===== src/rtl/beep_sequencer.sv =====
// -----------------------------------------------------------------------------
// beep_sequencer
//   Buzzer pattern generator. Derives N_TONES square-wave tones from the system
//   clock (tone code k runs at BASE_HZ << (k-1), code 0 and codes above N_TONES
//   are silent) and plays a requested pattern of 1..15 beeps with programmable
//   on and off lengths, measured in units of UNIT_CYC clock cycles.
//
//   Optional feature: define BEEP_ABORT_EN to add the 'abort' input, which
//   returns the sequencer to IDLE from any active state without pulsing done.
//
// Ports:
//   Clk        in   system clock, rising edge
//   Rst        in   asynchronous active-high reset
//   req        in   start request (ignored while busy)
//   tone       in   tone code, captured with req
//   beeps      in   number of beeps (0 = just pulse done), captured with req
//   on_units   in   beep length in units (0 is treated as 1), captured with req
//   off_units  in   gap length in units (0 = gapless), captured with req
//   abort      in   (BEEP_ABORT_EN only) cancel the running pattern
//   busy       out  high while a pattern is in progress, FIN cycle included
//   done       out  one-cycle pulse when a pattern completes
//   BuFreq     out  registered square wave to the buzzer
// -----------------------------------------------------------------------------
module beep_sequencer #(
  parameter int CLK_HZ   = 50000000,
  parameter int BASE_HZ  = 500,
  parameter int N_TONES  = 3,
  parameter int TONE_W   = 2,
  parameter int UNIT_CYC = 2500000
) (
  input  logic              Clk,
  input  logic              Rst,
  input  logic              req,
  input  logic [TONE_W-1:0] tone,
  input  logic [3:0]        beeps,
  input  logic [7:0]        on_units,
  input  logic [7:0]        off_units,
`ifdef BEEP_ABORT_EN
  input  logic              abort,
`endif
  output logic              busy,
  output logic              done,
  output logic              BuFreq
);

  // Largest half period belongs to tone code 1.
  localparam int HALF_MAX = (CLK_HZ / (2 * BASE_HZ) < 1) ? 1 : CLK_HZ / (2 * BASE_HZ);
  localparam int HW       = $clog2(HALF_MAX + 1);
  localparam int CNT_W    = $clog2(UNIT_CYC * 255);

  typedef enum logic [1:0] {IDLE, ON, OFF, FIN} state_t;

  // Half period in cycles for a tone code; 0 marks a silent code.
  function automatic int half_of(input logic [TONE_W-1:0] code);
    int h;
    if (code == '0 || int'(code) > N_TONES) return 0;
    h = CLK_HZ / (2 * (BASE_HZ << (int'(code) - 1)));
    return (h < 1) ? 1 : h;
  endfunction

  state_t            state_q, state_d;
  logic [HW-1:0]     half_q, half_d;          // captured half period, 0 = rest
  logic [3:0]        left_q, left_d;          // beeps still to play
  logic [CNT_W-1:0]  on_len_q, on_len_d;      // ON length minus one
  logic [CNT_W-1:0]  off_len_q, off_len_d;    // OFF length minus one
  logic              gapless_q, gapless_d;    // off_units was zero
  logic [CNT_W-1:0]  phase_cnt_q, phase_cnt_d; // cycles left in phase minus one
  logic [HW-1:0]     tone_cnt_q, tone_cnt_d;
  logic              buf_q, buf_d;
  logic              zero_done_q, zero_done_d; // done pulse for a beeps=0 request

  logic              abort_w;
  logic [HW-1:0]     cap_half;
  logic [CNT_W-1:0]  cap_on_len;
  logic [CNT_W-1:0]  cap_off_len;
  logic              audible;

`ifdef BEEP_ABORT_EN
  assign abort_w = abort;
`else
  assign abort_w = 1'b0;
`endif

  // Derived forms of the request fields, stored at capture time so the
  // running pattern never looks at the live inputs again.
  assign cap_half    = HW'(half_of(tone));
  assign cap_on_len  = CNT_W'(((on_units == 8'd0) ? 1 : int'(on_units)) * UNIT_CYC - 1);
  assign cap_off_len = (off_units == 8'd0) ? '0 : CNT_W'(int'(off_units) * UNIT_CYC - 1);
  assign audible     = (half_q != '0);

  // NOTE: every signal written here gets its default first, so no path can
  // leave one unassigned and infer a latch.
  always_comb begin
    state_d     = state_q;
    half_d      = half_q;
    left_d      = left_q;
    on_len_d    = on_len_q;
    off_len_d   = off_len_q;
    gapless_d   = gapless_q;
    phase_cnt_d = phase_cnt_q;
    tone_cnt_d  = tone_cnt_q;
    buf_d       = buf_q;
    zero_done_d = 1'b0;

    unique case (state_q)
      IDLE: begin
        buf_d = 1'b0;
        if (req && !abort_w) begin
          half_d    = cap_half;
          left_d    = beeps;
          on_len_d  = cap_on_len;
          off_len_d = cap_off_len;
          gapless_d = (off_units == 8'd0);
          if (beeps == 4'd0) begin
            zero_done_d = 1'b1;
          end else begin
            state_d     = ON;
            phase_cnt_d = cap_on_len;
            tone_cnt_d  = '0;
            buf_d       = (cap_half != '0);
          end
        end
      end
      ON: begin
        if (phase_cnt_q == '0) begin
          left_d = left_q - 4'd1;
          if (left_q == 4'd1) begin
            state_d = FIN;
            buf_d   = 1'b0;
          end else if (!gapless_q) begin
            state_d     = OFF;
            phase_cnt_d = off_len_q;
            buf_d       = 1'b0;
          end else begin
            // Back-to-back beep: tone phase restarts high.
            phase_cnt_d = on_len_q;
            tone_cnt_d  = '0;
            buf_d       = audible;
          end
        end else begin
          phase_cnt_d = phase_cnt_q - CNT_W'(1);
          if (audible) begin
            if (tone_cnt_q == half_q - HW'(1)) begin
              tone_cnt_d = '0;
              buf_d      = ~buf_q;
            end else begin
              tone_cnt_d = tone_cnt_q + HW'(1);
            end
          end
        end
      end
      OFF: begin
        buf_d = 1'b0;
        if (phase_cnt_q == '0) begin
          state_d     = ON;
          phase_cnt_d = on_len_q;
          tone_cnt_d  = '0;
          buf_d       = audible;
        end else begin
          phase_cnt_d = phase_cnt_q - CNT_W'(1);
        end
      end
      FIN: begin
        state_d = IDLE;
        buf_d   = 1'b0;
      end
      default: state_d = IDLE;
    endcase

    if (abort_w && state_q != IDLE) begin
      state_d = IDLE;
      buf_d   = 1'b0;
    end
  end

  // NOTE: state registers use non-blocking assignments so every flop samples
  // the pre-edge values computed above.
  always_ff @(posedge Clk or posedge Rst) begin
    if (Rst) begin
      state_q     <= IDLE;
      half_q      <= '0;
      left_q      <= '0;
      on_len_q    <= '0;
      off_len_q   <= '0;
      gapless_q   <= 1'b0;
      phase_cnt_q <= '0;
      tone_cnt_q  <= '0;
      buf_q       <= 1'b0;
      zero_done_q <= 1'b0;
    end else begin
      state_q     <= state_d;
      half_q      <= half_d;
      left_q      <= left_d;
      on_len_q    <= on_len_d;
      off_len_q   <= off_len_d;
      gapless_q   <= gapless_d;
      phase_cnt_q <= phase_cnt_d;
      tone_cnt_q  <= tone_cnt_d;
      buf_q       <= buf_d;
      zero_done_q <= zero_done_d;
    end
  end

  assign busy   = (state_q != IDLE);
  assign done   = (state_q == FIN) || zero_done_q;
  assign BuFreq = buf_q;

endmodule


===== config.mk =====
export PLATFORM = ihp-sg13g2
export DESIGN_NAME = beep_sequencer
export DESIGN_NICKNAME = d
export VERILOG_FILES = /design/src/rtl/beep_sequencer.sv
export SDC_FILE = /design/constraint.sdc
export NUM_CORES = 1
export LEC_CHECK = 0
export BUFFER_PORTS_ARGS = -buffer_cell sg13g2_buf_2
export CORE_MARGIN = 20
export CORE_UTILIZATION = 42
export CTS_CLUSTER_DIAMETER = 120
export DETAILED_ROUTE_END_ITERATION = 8
export PLACE_DENSITY = 0.68
export SYNTH_ARGS = -nofsm -noshare
export SYNTH_HDL_FRONTEND = slang
export SYNTH_SLANG_ARGS = --single-unit

===== constraint.sdc =====
create_clock -name Clk -period 3.2 [get_ports Clk]
set_input_delay 0.48 -clock Clk [delete_from_list [all_inputs] [get_ports Clk]]
set_output_delay 0.48 -clock Clk [all_outputs]
set_load 0.05 [all_outputs]

==> metrics.cfg, run 1 <==
[clock_tree]
htreeDepth=5
cts.clk_slew.worst_paths_ns=0.02
hold_buffers=0
cts_tree=built
clk_latency_ns=0.37
cts_setup_buffers=0
cts_num_sinks=113
clock_path_buffers=3
numCtsBuffers=49
cts_resized=0
cts.root.buffer_cell=buf_8

[logic_synthesis]
synthCells=2024
ys_ff_latch=113
synthTopCellsByArea=dfrbpq_1, o21ai_1, xnor2_1
synth_area_leader_cell=dfrbpq_1
synthTopCellsByCount=o21ai_1, nor2_1, buf_1, nand2_1, a21oi_1
netlist.area_leader.share=0.228
yosys_warnings=1
synth_nets=2049
yosysMostFrequentCell=o21ai_1
synth_cell_types=37
yosysSeqAreaShare=0.228
synth_area_sq_um=24300
synthFlopType=dfrbpq_1
avgSynthCellArea_sq_um=12.0

[power]
seqPwrFrac=0.406
combinationalPowerShare=0.267
peakVddDrop_mv=5.11
pwr-share-clk=0.327
p_switching_uw=1800
power_density_nw_per_um2=248
leakagePower_uw=2.03
p_int_uw=4570
switching_share=0.282

[placement]
pre_cts_ws_ns=-0.0407
routabilityCongestion=0.501
hpwl_mm=46.4
io_buffers=27
place_inst=2030

[critical_path]
endpoint_kind=flop
crit_slowest_cell=nand3b_1
path_cells=or4_1 > or4_1 > nor4_2 > nand3b_1 > or3_1 > buf_1 > a21oi_1 > o21ai_1 > nand2b_1 > nor2_1 > buf_1 > nand3_1 > o21ai_1
start_kind=flop
r2r_slack_ns=0.15
cpPeakStageDelay_ns=0.36
arrival_ns=3.28
cp_num_buf_inv=2
cpLargestDelayFamily=simple AND/OR/NAND/NOR gates
crit_type=reg2reg
cp_max_fo=8
required_ns=3.43

[status]
failed_checks=fanout limit
status=finished with violations

[min_path]
min_path_type=reg2reg

[grt]
busiest_layer=Metal2
grt_pass1_vias=14300
grt_max_degree=17
grt_pass1_wl_mm=90.5
antenna_found_initial=0
metal4_usage=0.00235
grtUsagemetal2=0.223
gr-total-overflow=0
use_metal3=0.159
gr-usage-all-layers=0.0946

[detailed_routing]
drtIter0Drc=984
dr.pass1.iters=5
routed_via_density=6.98
wire_per_inst_um=27.5
drc=0
drt-total-wl_mm=57.5
ant_nets=0
vias=14600

[layout]
drive_gt1_frac=0.0511
diodes=0
stdcell_count=2094
utilization=0.456
area_growth_pct=5.74
layout.nets=2106

[floorplanning]
die-area_sq_um=78600
core_sq_um=56200
fp.dieW_um=280
tapCellCount=0
ios=28
start_util=0.432
rows=62
die_h_um=280

[timing]
worst_slack_ns=0.154
period_share=0.952
finalHoldViolCount=0
maxSlewHeadroom=0.791
setup_viol=0
min_period_ns=3.05
max_freq_mhz=328
slew_violations=0
worst_slew_pin_slew_ns=0.524
fin_skew_ns=0.00867
drv_fanout=1
rsz0062_at_grt=false

[run]
maxCapViolCount=0

## routing by layer
metal | vias up | wire, um | share of wire
Metal4 | 19 | 3560 | 0.062
Metal3 | 625 | 26500 | 0.46
Metal2 | 6786 | 27300 | 0.47
Metal5 | - | 126 | 0.0022
Metal1 | 7184 | - | -
## area by class of cell
type | count | area (sq um)
fill | 3508 | 30600
multi-input combinational | 1587 | 16100
sequential | 113 | 5540
timing repair buffer | 269 | 2070
clock buffer | 49 | 1500
inverter | 61 | 334
clock inverter | 15 | 81.6
## power groups by stage
stage                     logic (uW)  registers (uW)  clock network (uW)
after global routing            1870            2620                2170
after global placement          1630            2590                   0
final                           1700            2580                2080
after floorplan                 1400            2490                   0
after CTS                       1670            2580                2090
after detailed placement        1660            2590                   0
## worst reg2reg max path, stage by stage (launching register included)
cell	delay [ns]
dfrbpq_1	0.22
or4_1	0.29
or4_1	0.29
nor4_2	0.33
nand3b_1	0.36
or3_1	0.28
buf_1	0.13
a21oi_1	0.09
o21ai_1	0.09
nand2b_1	0.19
nor2_1	0.19
buf_1	0.22
nand3_1	0.12
o21ai_1	0.10
## placed cells by master (no fill, tap or decap)
cell type and count:
a21o_1 59, a21oi_1 158, a21oi_2 1, a221oi_1 70, a22oi_1 72, and2_1 45
and3_1 10, and4_1 5, buf_1 219, buf_16 16, buf_2 47, buf_4 2
buf_8 34, dfrbpq_1 113, inv_1 75, inv_2 1, mux2_1 55, mux2_2 1
nand2_1 182, nand2b_1 62, nand2b_2 1, nand3_1 65, nand3b_1 9, nand4_1 23
nor2_1 187, nor2b_1 46, nor2b_2 1, nor3_1 57, nor4_1 20, nor4_2 2
o21ai_1 249, or2_1 26, or3_1 8, or3_2 1, or4_1 7, xnor2_1 127
xor2_1 38
## registers in the layout, indices dropped and copies added (netlist names)
name         count
state_q          2
off_len_q       26
gapless_q        1
on_len_q        26
half_q           6
phase_cnt_q     30
zero_done_q      1
BuFreq           1
left_q           4
tone_cnt_q      16
## metrics by stage
stage	setup TNS, ns	power, uW	hold WS (ns)	instance area [sq um]
after floorplan	0	3900	0.262	24300
after global routing	0	6650	0.291	25700
after CTS	0	6340	0.286	25700
after global placement	0	4220	0.278	24100
final	0	6360	0.286	25700
after detailed placement	-0.0407	4250	0.279	24100
## final timing paths
kind,start,to,cells past startpoint
min in group asynchronous,Rst,off_len_q[6],2
setup / recovery,phase_cnt_q[0],tone_cnt_q[7],13
max in group asynchronous,Rst,on_len_q[11],5
setup reg to reg,phase_cnt_q[0],tone_cnt_q[7],13
hold / removal,off_len_q[25],off_len_q[25],2
hold reg to reg,off_len_q[25],off_len_q[25],2
## cells by family after synthesis
| family | Yosys count | share of synthesized area |
|---|---|---|
| AOI/OAI and AO/OA | 609 | 0.258 |
| DFF | 113 | 0.228 |
| xor gates and xnor gates | 165 | 0.0987 |
| and+or+nand+nor | 757 | 0.267 |
| muxes | 56 | 0.0419 |
| buffers and inverters | 324 | 0.107 |
(Power assumes the default switching activity.)
==> run 2, diff against run 1 <==
Settings changed: CORE_ASPECT_RATIO from default to 1.25.
==> metrics.cfg, run 2 (synthesized netlist as in run 1, its figures left out) <==
[timing]
slew_violations=0  ; unchanged
setup_viol=0  ; unchanged
maxSlewHeadroom=0.805  ; was 0.791
drv_fanout=1  ; unchanged
rsz0062_at_grt=false  ; unchanged
min_period_ns=3.00  ; was 3.05 ns
finalHoldViolCount=0  ; unchanged
max_freq_mhz=333  ; was 328 MHz
worst_slew_pin_slew_ns=0.489  ; was 0.524 ns
period_share=0.938  ; was 0.952
fin_skew_ns=0.00608  ; was 0.00867 ns
setup-tns-final_ns=0  ; unchanged

[placement]
hpwl_mm=47.5  ; was 46.4 mm
io_buffers=27  ; unchanged
routabilityCongestion=0.542  ; was 0.501

[grt]
metal4_usage=0.00956  ; was 0.00235
use_metal3=0.136  ; was 0.159
grt_pass1_vias=14000  ; was 14300
grtUsagemetal2=0.260  ; was 0.223
busiest_layer=Metal2  ; unchanged
gr-usage-all-layers=0.0975  ; was 0.0946
grt_max_degree=17  ; unchanged
gr-total-overflow=0  ; unchanged
antenna_found_initial=0  ; unchanged
grt_pass1_wl_mm=91.8  ; was 90.5 mm

[clock_tree]
cts.root.buffer_cell=buf_8  ; unchanged
cts_num_sinks=113  ; unchanged
htreeDepth=5  ; unchanged
cts_tree=built  ; unchanged
clock_path_buffers=3  ; unchanged
hold_buffers=0  ; unchanged
clk_latency_ns=0.37  ; about the same
cts_resized=0  ; unchanged
numCtsBuffers=49  ; unchanged
cts.clk_slew.worst_paths_ns=0.02  ; about the same
cts_setup_buffers=0  ; unchanged

[layout]
layout.nets=2092  ; was 2106
drive_gt1_frac=0.0486  ; was 0.0511
largest_reg_flops=30  ; unchanged
diodes=0  ; unchanged
top_regs=phase_cnt_q: 30 flops, off_len_q: 26 flops, on_len_q: 26 flops  ; unchanged
register_area_sq_um=5540  ; unchanged
fillers=3614  ; was 3508
area_growth_pct=5.22  ; was 5.74%
final_cell_mix=o21ai_1, buf_1, nor2_1, nand2_1, a21oi_1  ; unchanged
mostFrequentLayoutCell=o21ai_1  ; unchanged
largest_register=phase_cnt_q  ; unchanged
multi_input_area_sq_um=16100  ; unchanged
utilization=0.450  ; was 0.456

[detailed_routing]
routed_via_density=7.19  ; was 6.98
wl_metal4_mm=5.73  ; was 3.56 mm
routed-wl-metal3_mm=23.6  ; was 26.5 mm
metal2Wirelength_mm=29.5  ; was 27.3 mm
dr.pass1.iters=5  ; unchanged
wire_per_inst_um=28.4  ; was 27.5 um
drc=0  ; unchanged
vias=15000  ; was 14600
drt-total-wl_mm=59.0  ; was 57.5 mm
drtIter0Drc=1528  ; was 984
ant_nets=0  ; unchanged

[floorplanning]
core_sq_um=56800  ; was 56200 sq um
die-area_sq_um=78800  ; was 78600 sq um
tapCellCount=0  ; unchanged
fp.dieW_um=255  ; was 280 um
die_h_um=309  ; was 280 um
rows=70  ; was 62
start_util=0.428  ; was 0.432
ios=28  ; unchanged

[power]
peakVddDrop_mv=8.35  ; was 5.11 mV
leakagePower_uw=2.06  ; was 2.03 uW
power_density_nw_per_um2=249  ; was 248 nW/um^2

[critical_path]
endpoint_kind=flop  ; unchanged
worst-r2r-cell-count=12  ; was 13
r2r_slack_ns=0.20  ; was 0.15 ns
cpLargestDelayFamily=simple AND/OR/NAND/NOR gates  ; unchanged
start_kind=flop  ; unchanged
path_depth=12  ; was 13
cp-endpoint=phase_cnt_q[28]  ; was tone_cnt_q[7]
required_ns=3.45  ; was 3.43 ns
arrival_ns=3.25  ; was 3.28 ns
cp_max_fo=8  ; unchanged
r2r_start=phase_cnt_q[0]  ; unchanged
timing.rr.end=phase_cnt_q[28]  ; was tone_cnt_q[7]
cp_num_buf_inv=2  ; unchanged
path_cells=or4_1 > or4_1 > nor4_2 > nand3b_1 > nor3_1 > a21oi_1 > nand2b_1 > nor2b_1 > buf_1 > buf_1 > o21ai_1 > o21ai_1  ; was or4_1 > or4_1 > nor4_2 > nand3b_1 > or3_1 > buf_1 > a21oi_1 > o21ai_1 > nand2b_1 > nor2_1 > buf_1 > nand3_1 > o21ai_1
worstSetupStartpoint=phase_cnt_q[0]  ; unchanged
cpPeakStageDelay_ns=0.44  ; was 0.36 ns
crit_type=reg2reg  ; unchanged
crit_slowest_cell=nor3_1  ; was nand3b_1

[status]
failed_checks=fanout limit  ; unchanged
status=finished with violations  ; unchanged

[run]
maxCapViolCount=0  ; unchanged

[min_path]
min_path_type=reg2reg  ; unchanged

## run 2: changes by cell type in the layout (fill, tap and decap cells not counted), sizes merged
| cell | previous run | this run |
|---|---|---|
| buf | 318 | 304 |
## run 2: worst reg2reg max path: cells and delay by family (launching register included)
family,cells,stage delay [ns]
AND/OR/NAND/NOR,7,1.88
flip-flops,1,0.21
AO/OA/AOI/OAI,3,0.38
buffers and inverters,2,0.40
## run 2: how the worst min path moves through the flow
stage             startpoint       endpoint  slack, ns  depth (start not counted)
2_1_floorplan  off_len_q[23]  off_len_q[23]       0.26                          2
3_3_place_gp     on_len_q[5]    on_len_q[5]       0.28                          2
3_5_place_dp     on_len_q[6]    on_len_q[6]       0.28                          2
4_1_cts          on_len_q[6]    on_len_q[6]       0.29                          2
5_1_grt             beeps[0]    zero_done_q       0.31                          3
6_report        on_len_q[24]   on_len_q[24]       0.29                          2
## run 2: routing by layer
| layer | vias to the layer above | share of wire |
|---|---|---|
| Metal5 | - | 0.0022 |
| Metal4 | 23 | 0.097 |
| Metal3 | 815 | 0.40 |
| Metal2 | 6959 | 0.50 |
| Metal1 | 7162 | - |
## run 2: per-stage QoR
stage          cells  worst slack [ns]  power, uW  cell area, sq um  hold slack (ns)
2_1_floorplan   2024             0.494       3900             24300            0.262
3_3_place_gp    2016            0.0399       4230             24000            0.276
3_5_place_dp    2016            0.0490       4270             24000            0.283
4_1_cts         2080             0.244       6360             25500            0.289
5_1_grt         2080            0.0374       6670             25500            0.307
6_report        2080             0.200       6370             25500            0.288
## run 2: report_power, final
| part | switching [uW] | total [uW] | internal [uW] |
|---|---|---|---|
| sequential | 202 | 2590 | 2390 |
| clock | 577 | 2070 | 1490 |
| combinational | 1030 | 1710 | 682 |
## run 2: final cells by class
| class | instances | area share |
|---|---|---|
| clock inverter | 15 | 0.00320 |
| clock buffer | 49 | 0.0589 |
| sequential | 113 | 0.217 |
| inverter | 61 | 0.0131 |
| multi-input combinational | 1587 | 0.632 |
| timing repair buffer | 255 | 0.0760 |
